### src/rtl/aes_pkg.sv
// Shared AES controller definitions: state codes for the encryption and decryption managers
// (kept disjoint so dbg_state is unambiguous) and the state-matrix input mux encodings.
package aes_pkg;

  localparam int unsigned NumRoundsDefault = 10;

  typedef enum logic [5:0] {
    EncIdle            = 6'd0,
    EncPtextWrite      = 6'd1,
    EncKeyWrite        = 6'd2,
    EncComputeRoundkeys = 6'd3,
    EncAddRoundKey     = 6'd4,
    EncSubBytes        = 6'd5,
    EncShiftRows       = 6'd6,
    EncMixColumns      = 6'd7,
    EncEncryptionDone  = 6'd8,
    EncCtextRead       = 6'd9
  } enc_state_e;

  typedef enum logic [5:0] {
    StIdle             = 6'd0,
    StCtextWrite       = 6'd1,
    StKeyWrite         = 6'd2,
    StComputeRoundkeys = 6'd3,
    StInvAddRoundKey   = 6'd10,
    StInvShiftRows     = 6'd11,
    StInvSubBytes      = 6'd12,
    StInvMixColumns    = 6'd13,
    StDecryptionDone   = 6'd14,
    StPtextRead        = 6'd15
  } dec_state_e;

  typedef enum logic [3:0] {
    SelExternal      = 4'd0,
    SelSubBytes      = 4'd1,
    SelShiftRows     = 4'd2,
    SelMixColumns    = 4'd3,
    SelAddRoundKey   = 4'd4,
    SelInvSubBytes   = 4'd5,
    SelInvShiftRows  = 4'd6,
    SelInvMixColumns = 4'd7
  } mat_sel_e;

  // States that walk the matrix one row/column per cycle for exactly four cycles.
  function automatic logic is_step_state(input dec_state_e st);
    return st inside {StCtextWrite, StKeyWrite, StInvAddRoundKey, StInvShiftRows,
                      StInvSubBytes, StInvMixColumns, StPtextRead};
  endfunction

endpackage

### src/rtl/aes_decrypt_manager_if.sv
// Handshake and state-matrix control bus of the AES decryption manager.
interface aes_decrypt_manager_if;
  logic       start_write_n;
  logic       start_read_n;
  logic       key_expand_done;
  logic       done;
  logic       busy;
  logic [5:0] dbg_state;
  logic [3:0] dbg_round;
  logic [3:0] round_key_idx;
  logic [3:0] matrix_in_sel;
  logic       matrix_write_enable;
  logic       key_write_enable;
  logic       mat_row_col;
  logic       mat_read_write;
  logic [1:0] mat_idx;

  modport master (
    input  start_write_n, start_read_n, key_expand_done,
    output done, busy, dbg_state, dbg_round, round_key_idx, matrix_in_sel,
           matrix_write_enable, key_write_enable, mat_row_col, mat_read_write, mat_idx
  );

  modport slave (
    output start_write_n, start_read_n, key_expand_done,
    input  done, busy, dbg_state, dbg_round, round_key_idx, matrix_in_sel,
           matrix_write_enable, key_write_enable, mat_row_col, mat_read_write, mat_idx
  );
endinterface

### src/rtl/aes_step_counter.sv
// Two-bit step counter pacing the four-cycle load, operation and readout states.
module aes_step_counter (
  input  logic       clock,
  input  logic       reset_n,
  input  logic       clear,
  input  logic       enable,
  output logic [1:0] count,
  output logic       terminal
);

  logic [1:0] count_q, count_d;

  always_comb begin
    count_d = count_q;
    if (clear) begin
      count_d = '0;
    end else if (enable) begin
      count_d = count_q + 2'd1;
    end
  end

  always_ff @(posedge clock or negedge reset_n) begin
    if (!reset_n) begin
      count_q <= '0;
    end else begin
      count_q <= count_d;
    end
  end

  assign count    = count_q;
  assign terminal = (count_q == 2'd3);

endmodule

### src/rtl/aes_decrypt_manager.sv
// AES-128 inverse-cipher sequencer driving the shared state-matrix control bus.
// Optional AES_DEC_ABORT_EN adds a synchronous active-low abort_n input.
module aes_decrypt_manager
  import aes_pkg::*;
#(
  parameter int unsigned NUM_ROUNDS = NumRoundsDefault
) (
  input logic clock,
  input logic reset_n,
`ifdef AES_DEC_ABORT_EN
  input logic abort_n,
`endif
  aes_decrypt_manager_if.master bus
);

  localparam logic [3:0] LastRound = 4'(NUM_ROUNDS);

  dec_state_e state_q, state_d;
  logic [3:0] round_q, round_d;
  logic       done_q, done_d;
  logic [1:0] count_4;
  logic       step_last;
  logic       busy;

  aes_step_counter u_step_counter (
    .clock    (clock),
    .reset_n  (reset_n),
    .clear    (state_d != state_q),
    .enable   (is_step_state(state_q)),
    .count    (count_4),
    .terminal (step_last)
  );

  always_comb begin
    busy = is_step_state(state_q) || (state_q == StComputeRoundkeys);
  end

  always_comb begin
    state_d = state_q;
    round_d = round_q;
    done_d  = 1'b0;
    case (state_q)
      StIdle:             if (!bus.start_write_n) state_d = StCtextWrite;
      StCtextWrite:       if (step_last) state_d = StKeyWrite;
      StKeyWrite:         if (step_last) state_d = StComputeRoundkeys;
      StComputeRoundkeys: begin
        if (bus.key_expand_done) begin
          state_d = StInvAddRoundKey;
          round_d = LastRound;
        end
      end
      StInvAddRoundKey: begin
        if (step_last) begin
          if (round_q == 4'd0) begin
            state_d = StDecryptionDone;
          end else if (round_q == LastRound) begin
            // The initial AddRoundKey is not followed by InvMixColumns.
            state_d = StInvShiftRows;
            round_d = round_q - 4'd1;
          end else begin
            state_d = StInvMixColumns;
          end
        end
      end
      StInvMixColumns: begin
        if (step_last) begin
          state_d = StInvShiftRows;
          round_d = round_q - 4'd1;
        end
      end
      StInvShiftRows:     if (step_last) state_d = StInvSubBytes;
      StInvSubBytes:      if (step_last) state_d = StInvAddRoundKey;
      StDecryptionDone:   if (!bus.start_read_n) state_d = StPtextRead;
      StPtextRead: begin
        if (step_last) begin
          state_d = StIdle;
          done_d  = 1'b1;
        end
      end
      default:            state_d = StIdle;
    endcase
`ifdef AES_DEC_ABORT_EN
    if (!abort_n && busy) begin
      state_d = StIdle;
      round_d = '0;
      done_d  = 1'b0;
    end
`endif
  end

  always_ff @(posedge clock or negedge reset_n) begin
    if (!reset_n) begin
      state_q <= StIdle;
      round_q <= '0;
      done_q  <= 1'b0;
    end else begin
      state_q <= state_d;
      round_q <= round_d;
      done_q  <= done_d;
    end
  end

  always_comb begin
    bus.matrix_in_sel       = SelExternal;
    bus.matrix_write_enable = 1'b0;
    bus.key_write_enable    = 1'b0;
    bus.mat_row_col         = 1'b0;
    bus.mat_read_write      = 1'b0;
    case (state_q)
      StCtextWrite: begin
        bus.matrix_write_enable = 1'b1;
        bus.mat_row_col         = 1'b1;
        bus.mat_read_write      = 1'b1;
      end
      StKeyWrite: begin
        bus.key_write_enable = 1'b1;
        bus.mat_row_col      = 1'b1;
        bus.mat_read_write   = 1'b1;
      end
      StInvAddRoundKey: begin
        bus.matrix_in_sel = SelAddRoundKey;
        bus.mat_row_col   = 1'b1;
      end
      StInvShiftRows:  bus.matrix_in_sel = SelInvShiftRows;
      StInvSubBytes:   bus.matrix_in_sel = SelInvSubBytes;
      StInvMixColumns: begin
        bus.matrix_in_sel = SelInvMixColumns;
        bus.mat_row_col   = 1'b1;
      end
      StPtextRead:     bus.mat_row_col = 1'b1;
      default: ;
    endcase
  end

  assign bus.busy          = busy;
  assign bus.done          = done_q;
  assign bus.dbg_state     = state_q;
  assign bus.dbg_round     = round_q;
  assign bus.round_key_idx = round_q;
  assign bus.mat_idx       = count_4;

endmodule
### src/flat_wrapper.sv
// flat-port wrapper written by rule: the top's interface ports become plain ports
module aes_decrypt_manager_flat import aes_pkg::*;
#(
  parameter int unsigned NUM_ROUNDS = NumRoundsDefault
)
  (clock, reset_n, bus_start_write_n, bus_start_read_n, bus_key_expand_done, bus_done, bus_busy, bus_dbg_state, bus_dbg_round, bus_round_key_idx, bus_matrix_in_sel, bus_matrix_write_enable, bus_key_write_enable, bus_mat_row_col, bus_mat_read_write, bus_mat_idx);
  aes_decrypt_manager_if bus_i ();
  input logic clock;
  input logic reset_n;
  input wire logic [$bits(bus_i.start_write_n)-1:0] bus_start_write_n;
  input wire logic [$bits(bus_i.start_read_n)-1:0] bus_start_read_n;
  input wire logic [$bits(bus_i.key_expand_done)-1:0] bus_key_expand_done;
  output wire logic [$bits(bus_i.done)-1:0] bus_done;
  output wire logic [$bits(bus_i.busy)-1:0] bus_busy;
  output wire logic [$bits(bus_i.dbg_state)-1:0] bus_dbg_state;
  output wire logic [$bits(bus_i.dbg_round)-1:0] bus_dbg_round;
  output wire logic [$bits(bus_i.round_key_idx)-1:0] bus_round_key_idx;
  output wire logic [$bits(bus_i.matrix_in_sel)-1:0] bus_matrix_in_sel;
  output wire logic [$bits(bus_i.matrix_write_enable)-1:0] bus_matrix_write_enable;
  output wire logic [$bits(bus_i.key_write_enable)-1:0] bus_key_write_enable;
  output wire logic [$bits(bus_i.mat_row_col)-1:0] bus_mat_row_col;
  output wire logic [$bits(bus_i.mat_read_write)-1:0] bus_mat_read_write;
  output wire logic [$bits(bus_i.mat_idx)-1:0] bus_mat_idx;
  assign bus_i.start_write_n = bus_start_write_n;
  assign bus_i.start_read_n = bus_start_read_n;
  assign bus_i.key_expand_done = bus_key_expand_done;
  assign bus_done = bus_i.done;
  assign bus_busy = bus_i.busy;
  assign bus_dbg_state = bus_i.dbg_state;
  assign bus_dbg_round = bus_i.dbg_round;
  assign bus_round_key_idx = bus_i.round_key_idx;
  assign bus_matrix_in_sel = bus_i.matrix_in_sel;
  assign bus_matrix_write_enable = bus_i.matrix_write_enable;
  assign bus_key_write_enable = bus_i.key_write_enable;
  assign bus_mat_row_col = bus_i.mat_row_col;
  assign bus_mat_read_write = bus_i.mat_read_write;
  assign bus_mat_idx = bus_i.mat_idx;
  aes_decrypt_manager #(.NUM_ROUNDS(NUM_ROUNDS)) u_core (.clock(clock), .reset_n(reset_n), .bus(bus_i));
endmodule
### config.mk
export PLATFORM = asap7
export DESIGN_NAME = aes_decrypt_manager_flat
export DESIGN_NICKNAME = d
export VERILOG_FILES = /design/src/rtl/aes_pkg.sv /design/src/rtl/aes_decrypt_manager_if.sv /design/src/rtl/aes_step_counter.sv /design/src/rtl/aes_decrypt_manager.sv /design/src/flat_wrapper.sv
export SDC_FILE = /design/constraint.sdc
export NUM_CORES = 1
export LEC_CHECK = 0
export BUFFER_PORTS_ARGS = -buffer_cell BUFx2_ASAP7_75t_R
export CAP_MARGIN = 20
export CORE_MARGIN = 3
export CORE_UTILIZATION = 40
export CORNER = TC
export DETAILED_ROUTE_END_ITERATION = 12
export PLACE_DENSITY = 0.66
export SLEW_MARGIN = 20
export SYNTH_ARGS = -nofsm -noshare
export SYNTH_HDL_FRONTEND = slang
export SYNTH_SLANG_ARGS = --single-unit
### constraint.sdc
# times in ps, capacitances in fF
create_clock -name clock -period 360 [get_ports clock]
set_input_delay 36 -clock clock [delete_from_list [all_inputs] [get_ports clock]]
set_output_delay 36 -clock clock [all_outputs]
set_load 0.5 [all_outputs]
==> results of run 1 <==
## timing repair
item,in CTS,in global routing
endpoints found under the hold margin,11,0
hold buffers,1,0
setup buffers,0,0
## placed cells by master, fill, tap and decap left out, drive strengths merged, types with 2 or more instances in the layout
cell and n:
AND3 7, NOR2 5, OR5 2, DFFASRHQN 11
OA21 5, TIELO 3, OAI21 2, AND4 4
AOI211 2, XNOR2 5, OR2 5, OR4 3
AO21 9, AND5 2, INV 20, NAND2 5
AND2 9, TIEHI 11, OR3 7, BUF 36
OA211 2
## sequential cells by signal (all words and copies together), names as in the netlist
signal and flops:
u_core.bus.done 1, u_core.u_step_counter.count 2, u_core.bus.dbg_state 4, u_core.bus.dbg_round 4
## per-layer routing
metal  vias to the layer above  wire length (um)  GRT usage [%]
M2                         662               124           6.25
M4                          23                53           1.67
M1                         472                 -              -
M5                           0                24           1.46
M6                           0                 0              0
M3                          81               182           6.02
M7                           -                 0              0
## cells by family after synthesis
group / synth area share, %
AND/OR/NAND/NOR: 32.5
buffers and inverters: 16.9
AO/OA/AOI/OAI: 17.9
flip-flops: 26.8
XOR/XNOR: 5.34
other: 0.562
## how the worst min path moves through the flow
stage / startpoint / end / slack, ps / depth (start not counted)
finish: reset_n / u_core.bus.dbg_state[2] / 6 / 2
global placement: reset_n / u_core.bus.dbg_state[2] / 41 / 1
floorplan: reset_n / u_core.bus.dbg_round[0] / 15 / 0
CTS: reset_n / u_core.bus.dbg_state[2] / 7 / 2
detailed placement: reset_n / u_core.bus.dbg_state[2] / 41 / 1
global route: reset_n / u_core.bus.dbg_state[2] / 7 / 2
## through the flow
stage / setup slack (ps) / power (uW) / cell area (sq um) / hold WS (ps)
floorplan: 101 / 210 / 16.1 / 14.8
detailed placement: 76.2 / 244 / 18.2 / 41.0
global placement: 76.3 / 244 / 18.2 / 40.9
CTS: 39.0 / 268 / 18.6 / 7.28
finish: 37.7 / 265 / 18.6 / 6.36
global route: 28.5 / 279 / 18.6 / 7.33
## power by group
group / switching, uW / internal, uW / total [uW]
clock: 12.5 / 11.3 / 23.8
sequential: 24.4 / 43.5 / 67.9
combinational: 76.6 / 96.5 / 173
## layout make-up
cell class / count / area [sq um]
Clock buffer: 4 / 0.292
Multi-Input combinational cell: 80 / 8.68
Fill cell: 204 / 18.3
Timing Repair Buffer: 32 / 2.39
Tie cell: 14 / 0.612
Sequential cell: 11 / 4.17
Tap cell: 44 / 1.28
Inverter: 20 / 1.14
## synth_stat cells (2+ instances only)
| master | number | area [sq um] |
|---|---|---|
| AND2x2_ASAP7_75t_R | 9 | 0.787 |
| AND3x1_ASAP7_75t_R | 3 | 0.262 |
| AND3x2_ASAP7_75t_R | 3 | 0.306 |
| AND4x1_ASAP7_75t_R | 4 | 0.408 |
| AO21x1_ASAP7_75t_R | 9 | 0.787 |
| AOI211x1_ASAP7_75t_R | 2 | 0.350 |
| BUFx2_ASAP7_75t_R | 9 | 0.656 |
| BUFx3_ASAP7_75t_R | 3 | 0.262 |
| BUFx6f_ASAP7_75t_R | 4 | 0.583 |
| DFFASRHQNx1_ASAP7_75t_R | 11 | 4.17 |
| INVx1_ASAP7_75t_R | 14 | 0.612 |
| INVx4_ASAP7_75t_R | 4 | 0.350 |
| NAND2x1_ASAP7_75t_R | 4 | 0.350 |
| NOR2x1_ASAP7_75t_R | 5 | 0.437 |
| OA211x2_ASAP7_75t_R | 2 | 0.233 |
| OA21x2_ASAP7_75t_R | 5 | 0.510 |
| OAI21x1_ASAP7_75t_R | 2 | 0.233 |
| OR2x2_ASAP7_75t_R | 5 | 0.437 |
| OR3x1_ASAP7_75t_R | 7 | 0.612 |
| OR4x1_ASAP7_75t_R | 3 | 0.306 |
| OR5x1_ASAP7_75t_R | 2 | 0.233 |
| XNOR2x1_ASAP7_75t_R | 2 | 0.350 |
| XNOR2x2_ASAP7_75t_R | 3 | 0.481 |
==> reports/summary.json, run 1 <==
{
  "placement": {
    "placed_cells_incl_taps": 200,
    "gpl.final_weighted_congestion": 0.502,
    "detailed_place_hpwl_um": 321,
    "io_buffers": 27
  },
  "detailed_routing": {
    "detail_route.iter0.violations": 27,
    "via_count": 1238,
    "routed_wire_length_per_instance_um": 1.87,
    "detailedRoute.firstPassIterationCount": 2,
    "route.detailed.drc": 0,
    "routed_via_density": 6.04,
    "post_drt_antenna_nets": 0,
    "drt_wl_total_um": 384
  },
  "timing": {
    "slew_violations": 0,
    "finalCritPeriodShare_pct": 89.5,
    "timing_limited_maximum_frequency_ghz": 3.10,
    "grt_setup_unrepaired": "false",
    "measured_slew_at_the_worst_slew_check_pin_ps": 103,
    "finalHoldViolCount": 0,
    "timing.max_slew.rel_slack_pct": 67.8,
    "clock-skew-final_ps": 3.17,
    "setup_violations": 0,
    "totalNegativeSetupSlack_ps": 0,
    "period_needed_ps": 322
  },
  "floorplanning": {
    "die-height_um": 12.2,
    "dieArea_sq_um": 150,
    "floorplan.rows": 22,
    "floorplan.die.width_um": 12.2,
    "floorplan.io_pins": 31,
    "placeableCoreArea_sq_um": 36.9,
    "start_util_pct": 42.2
  },
  "critical_path": {
    "worst-setup-path-type": "flip-flop to output port",
    "regToRegEndpoint": "u_core.u_step_counter.count[1]",
    "worstSetupPathDepth": 6,
    "path_cells": "BUFx3, NAND2x1, INVx1, AND2x2, OR2x2, BUFx2",
    "rr_worst_depth": 6,
    "worst_path_buffer_plus_inverter_count": 3,
    "timing.critical_path.max_delay_family": "flip-flops",
    "regToRegSetupSlack_ps": 72,
    "worst_r2r_startpoint": "u_core.bus.dbg_state[0]",
    "end_kind": "output port",
    "critPathMaxStageDelay_ps": 97,
    "setup.worst_path.start": "u_core.bus.dbg_state[2]",
    "critical_path.endpoint": "bus_mat_read_write",
    "slowest_stage": "DFFASRHQNx1_ASAP7_75t_R",
    "critPathLaunchType": "flip-flop",
    "critical_path.max_fanout": 9,
    "arrival_ps": 286,
    "worstPathRequired_ps": 324
  },
  "logic_synthesis": {
    "netlist_instances": 129,
    "syn_area_sq_um": 15.6,
    "synth-seq-cells": 11,
    "yosys_most_used_dff": "DFFASRHQNx1_ASAP7_75t_R",
    "yosys_warnings": 1,
    "ffs_w_async_s_r_synth_pct": 100,
    "synth-seq-area-share_pct": 26.8,
    "synth_cell_type_count": 37,
    "synth_area_per_cell_sq_um": 0.121
  },
  "hold_path": {
    "min_path_type": "primary input to async pin"
  },
  "power_and_ir_drop": {
    "leakagePower_uw": 0.0158,
    "max-vdd-ir-drop_uv": 2710,
    "power-per-cell-area_nw_per_um2": 14300
  },
  "layout": {
    "post_route_cells_drive_above_1_share_pct": 45.3,
    "nets": 167,
    "flow.area_growth_from_synthesis_pct": 19.2,
    "final_core_utilization_pct": 50.3,
    "finish.cell_count_without_fillers": 205,
    "antenna-diode-count": 0
  },
  "outcome": {
    "status": "finished, final reports clean"
  },
  "global_route": {
    "grt_pass1_wl_um": 605,
    "first_global_vias": 1141,
    "grt-ovfl-total": 0,
    "global_route.usage.total_pct": 3.15,
    "maximum_number_of_pins_on_one_net_before_global_route_repair": 14
  },
  "clock_tree": {
    "cts.clk_slew.worst_paths_ps": 23,
    "worst_skew_pair.late_latency_ps": 41,
    "numCtsBuffers": 3,
    "htree_levels": 1,
    "ctsLongestPathBuffers": 2,
    "clock-sinks": 11,
    "tritoncts_clock_tree": "done",
    "clk_root_buffer_cell": "BUFx2_ASAP7_75t_R",
    "gates_resized_cts_repair": 0
  },
  "job": {
    "max_cap_violations": 0
  }
}
Note: power is estimated with default switching activity, not from simulation.
==> run 2, diff against run 1 <==
--- a/config.mk
+++ b/config.mk
@@ -10,6 +10,7 @@
 export CORE_MARGIN = 3
 export CORE_UTILIZATION = 40
 export CORNER = TC
+export CTS_BUF_LIST = BUFx8_ASAP7_75t_R
 export DETAILED_ROUTE_END_ITERATION = 12
 export PLACE_DENSITY = 0.66
 export SLEW_MARGIN = 20
==> reports/summary.json, run 2 (synthesized netlist as in run 1, its figures left out) <==
{
  "global_route": {
    "globalRoute.busiestLayer": "M2",
    "grt_pass1_wl_um": 607,
    "use_m4_pct": 1.75,
    "maximum_number_of_pins_on_one_net_before_global_route_repair": 14,
    "m3_capacity_usage_during_global_routing_pct": 6.04,
    "grt-ovfl-total": 0,
    "global_route.usage.total_pct": 3.17,
    "grt.m2_usage_pct": 6.23,
    "first_global_vias": 1154
  },
  "layout": {
    "ff_latch_area_sq_um": 4.17,
    "antenna-diode-count": 0,
    "nets": 167,
    "final_core_utilization_pct": 51.1,
    "area_taken_by_multi_input_logic_gates_sq_um": 8.68,
    "post_route_cells_drive_above_1_share_pct": 44.7,
    "final_cell_area_sq_um": 18.8,
    "filler_cell_count": 203,
    "finish.cell_count_without_fillers": 205,
    "final_common_cell": "BUFx2_ASAP7_75t_R",
    "flow.area_growth_from_synthesis_pct": 21.0,
    "mostFrequentLayoutCells": "BUFx2_ASAP7_75t_R (28), INVx1_ASAP7_75t_R (15), DFFASRHQNx1_ASAP7_75t_R (11), TIEHIx1_ASAP7_75t_R (11)"
  },
  "critical_path": {
    "worstPathRequired_ps": 324,
    "critPathLaunchType": "flip-flop",
    "timing.critical_path.max_delay_family": "flip-flops",
    "critical_path.max_fanout": 9,
    "arrival_ps": 284,
    "slowest_stage": "DFFASRHQNx1_ASAP7_75t_R",
    "worst_path_buffer_plus_inverter_count": 3,
    "path_cells": "BUFx3, NAND2x1, INVx1, AND2x2, OR2x2, BUFx2",
    "end_kind": "output port",
    "critPathMaxStageDelay_ps": 93,
    "worst-setup-path-type": "flip-flop to output port"
  },
  "timing": {
    "grt_setup_unrepaired": "false",
    "timing.max_slew.rel_slack_pct": 68.0,
    "slew_violations": 0,
    "measured_slew_at_the_worst_slew_check_pin_ps": 103,
    "totalNegativeSetupSlack_ps": 0,
    "finalHoldViolCount": 0,
    "finalCritPeriodShare_pct": 89.0,
    "period_needed_ps": 320,
    "setup_violations": 0,
    "timing_limited_maximum_frequency_ghz": 3.12,
    "clock-skew-final_ps": 1.28
  },
  "placement": {
    "placedInstanceArea_sq_um": 18.2,
    "placed_cells_incl_taps": 200,
    "detailed_place_hpwl_um": 321,
    "gpl.final_weighted_congestion": 0.502,
    "io_buffers": 27
  },
  "power_and_ir_drop": {
    "switchingPower_uw": 114,
    "power-per-cell-area_nw_per_um2": 15000,
    "internal_power_uw": 169,
    "seq_power_share_pct": 24.1,
    "max-vdd-ir-drop_uv": 3070,
    "leakagePower_uw": 0.0163,
    "power.combinational.fraction_pct": 61.1,
    "power.switching_fraction_pct": 40.4,
    "clkPwrFrac_pct": 14.9
  },
  "detailed_routing": {
    "via_count": 1230,
    "detailedRoute.firstPassIterationCount": 2,
    "routed_via_density": 6.00,
    "route.detailed.drc": 0,
    "detail_route.iter0.violations": 22,
    "drt_wl_total_um": 384,
    "post_drt_antenna_nets": 0,
    "routed_wire_length_per_instance_um": 1.87
  },
  "clock_tree": {
    "worst_skew_pair.late_latency_ps": 43,
    "ctsLongestPathBuffers": 2,
    "numCtsBuffers": 3,
    "clock-sinks": 11,
    "htree_levels": 1,
    "cts.clk_slew.worst_paths_ps": 12,
    "clk_root_buffer_cell": "BUFx8_ASAP7_75t_R",
    "tritoncts_clock_tree": "done"
  },
  "floorplanning": {
    "start_util_pct": 42.2,
    "floorplan.io_pins": 31,
    "die-height_um": 12.2,
    "floorplan.die.width_um": 12.2,
    "dieArea_sq_um": 150,
    "floorplan.rows": 22,
    "placeableCoreArea_sq_um": 36.9
  },
  "job": {
    "max_cap_violations": 0
  },
  "hold_path": {
    "min_path_type": "primary input to async pin"
  },
  "outcome": {
    "status": "finished, final reports clean"
  }
}
==> run 2: changes by cell type in the layout (fill, tap and decap cells not counted) <==
cell	delta
BUFx8_ASAP7_75t_R	+3
BUFx2_ASAP7_75t_R	-4
INVx1_ASAP7_75t_R	+1
==> run 2: path summary, 6_finish.rpt <==
path                                    startpoint                              to  slack, ps  cells past startpoint
min in group clock             bus_key_expand_done         u_core.bus.dbg_state[3]         41                      3
max                        u_core.bus.dbg_state[2]              bus_mat_read_write         40                      6
max reg2reg                u_core.bus.dbg_state[0]  u_core.u_step_counter.count[1]         73                      6
max in group asynchronous                  reset_n         u_core.bus.dbg_state[1]        336                      2
min                                        reset_n         u_core.bus.dbg_state[2]         10                      2
min reg2reg                u_core.bus.dbg_round[3]         u_core.bus.dbg_round[3]         95                      3
==> run 2: per-layer routing <==
metal  vias to the layer above  wire [um]
M7                           -          0
M6                           0          0
M5                           0         23
M4                          21         55
M3                          87        182
M2                         651        122
M1                         471          -
==> run 2: final cells by class <==
class                           count  area share, %
Tie cell                           14           3.25
Tap cell                           44           6.81
Sequential cell                    11           22.1
Clock buffer                        3           2.79
Timing Repair Buffer               32           12.7
Multi-Input combinational cell     80           46.1
Clock inverter                      1          0.232
Inverter                           20           6.04
==> run 2: power groups by stage <==
| stage | clock [uW] | sequential, uW | combinational [uW] |
|---|---|---|---|
| after CTS | 42.3 | 68.1 | 176 |
| after detailed placement | 0 | 68.7 | 175 |
| final | 42.1 | 68.2 | 173 |
| after global placement | 0 | 68.4 | 175 |
| after global routing | 43.9 | 69.4 | 185 |
| after floorplan | 0 | 55.8 | 155 |
==> run 2: worst reg2reg max path: stages (launching register included) <==
cell and delay (ps):
DFFASRHQNx1_ASAP7_75t_R 98, INVx5_ASAP7_75t_R 21, AND2x2_ASAP7_75t_R 31, AND3x2_ASAP7_75t_R 27
INVx1_ASAP7_75t_R 24, AND4x1_ASAP7_75t_R 39, AND3x2_ASAP7_75t_R 30
==> run 2: timing repair <==
item	4_1_cts	5_1_grt
setup buffers	0	0
setup endpoints to repair	0	0
endpoints found under the hold margin	11	0
resized for setup	0	0
hold buffers	1	0
==> run 2: through the flow <==
step                      power [uW]  hold slack [ps]  setup WS [ps]
after floorplan                  210             14.8            101
after global placement           244             40.9           76.3
after detailed placement         244             41.0           76.2
after CTS                        286             11.4           40.9
after global routing             298             11.7           31.5
final                            283             10.5           39.6
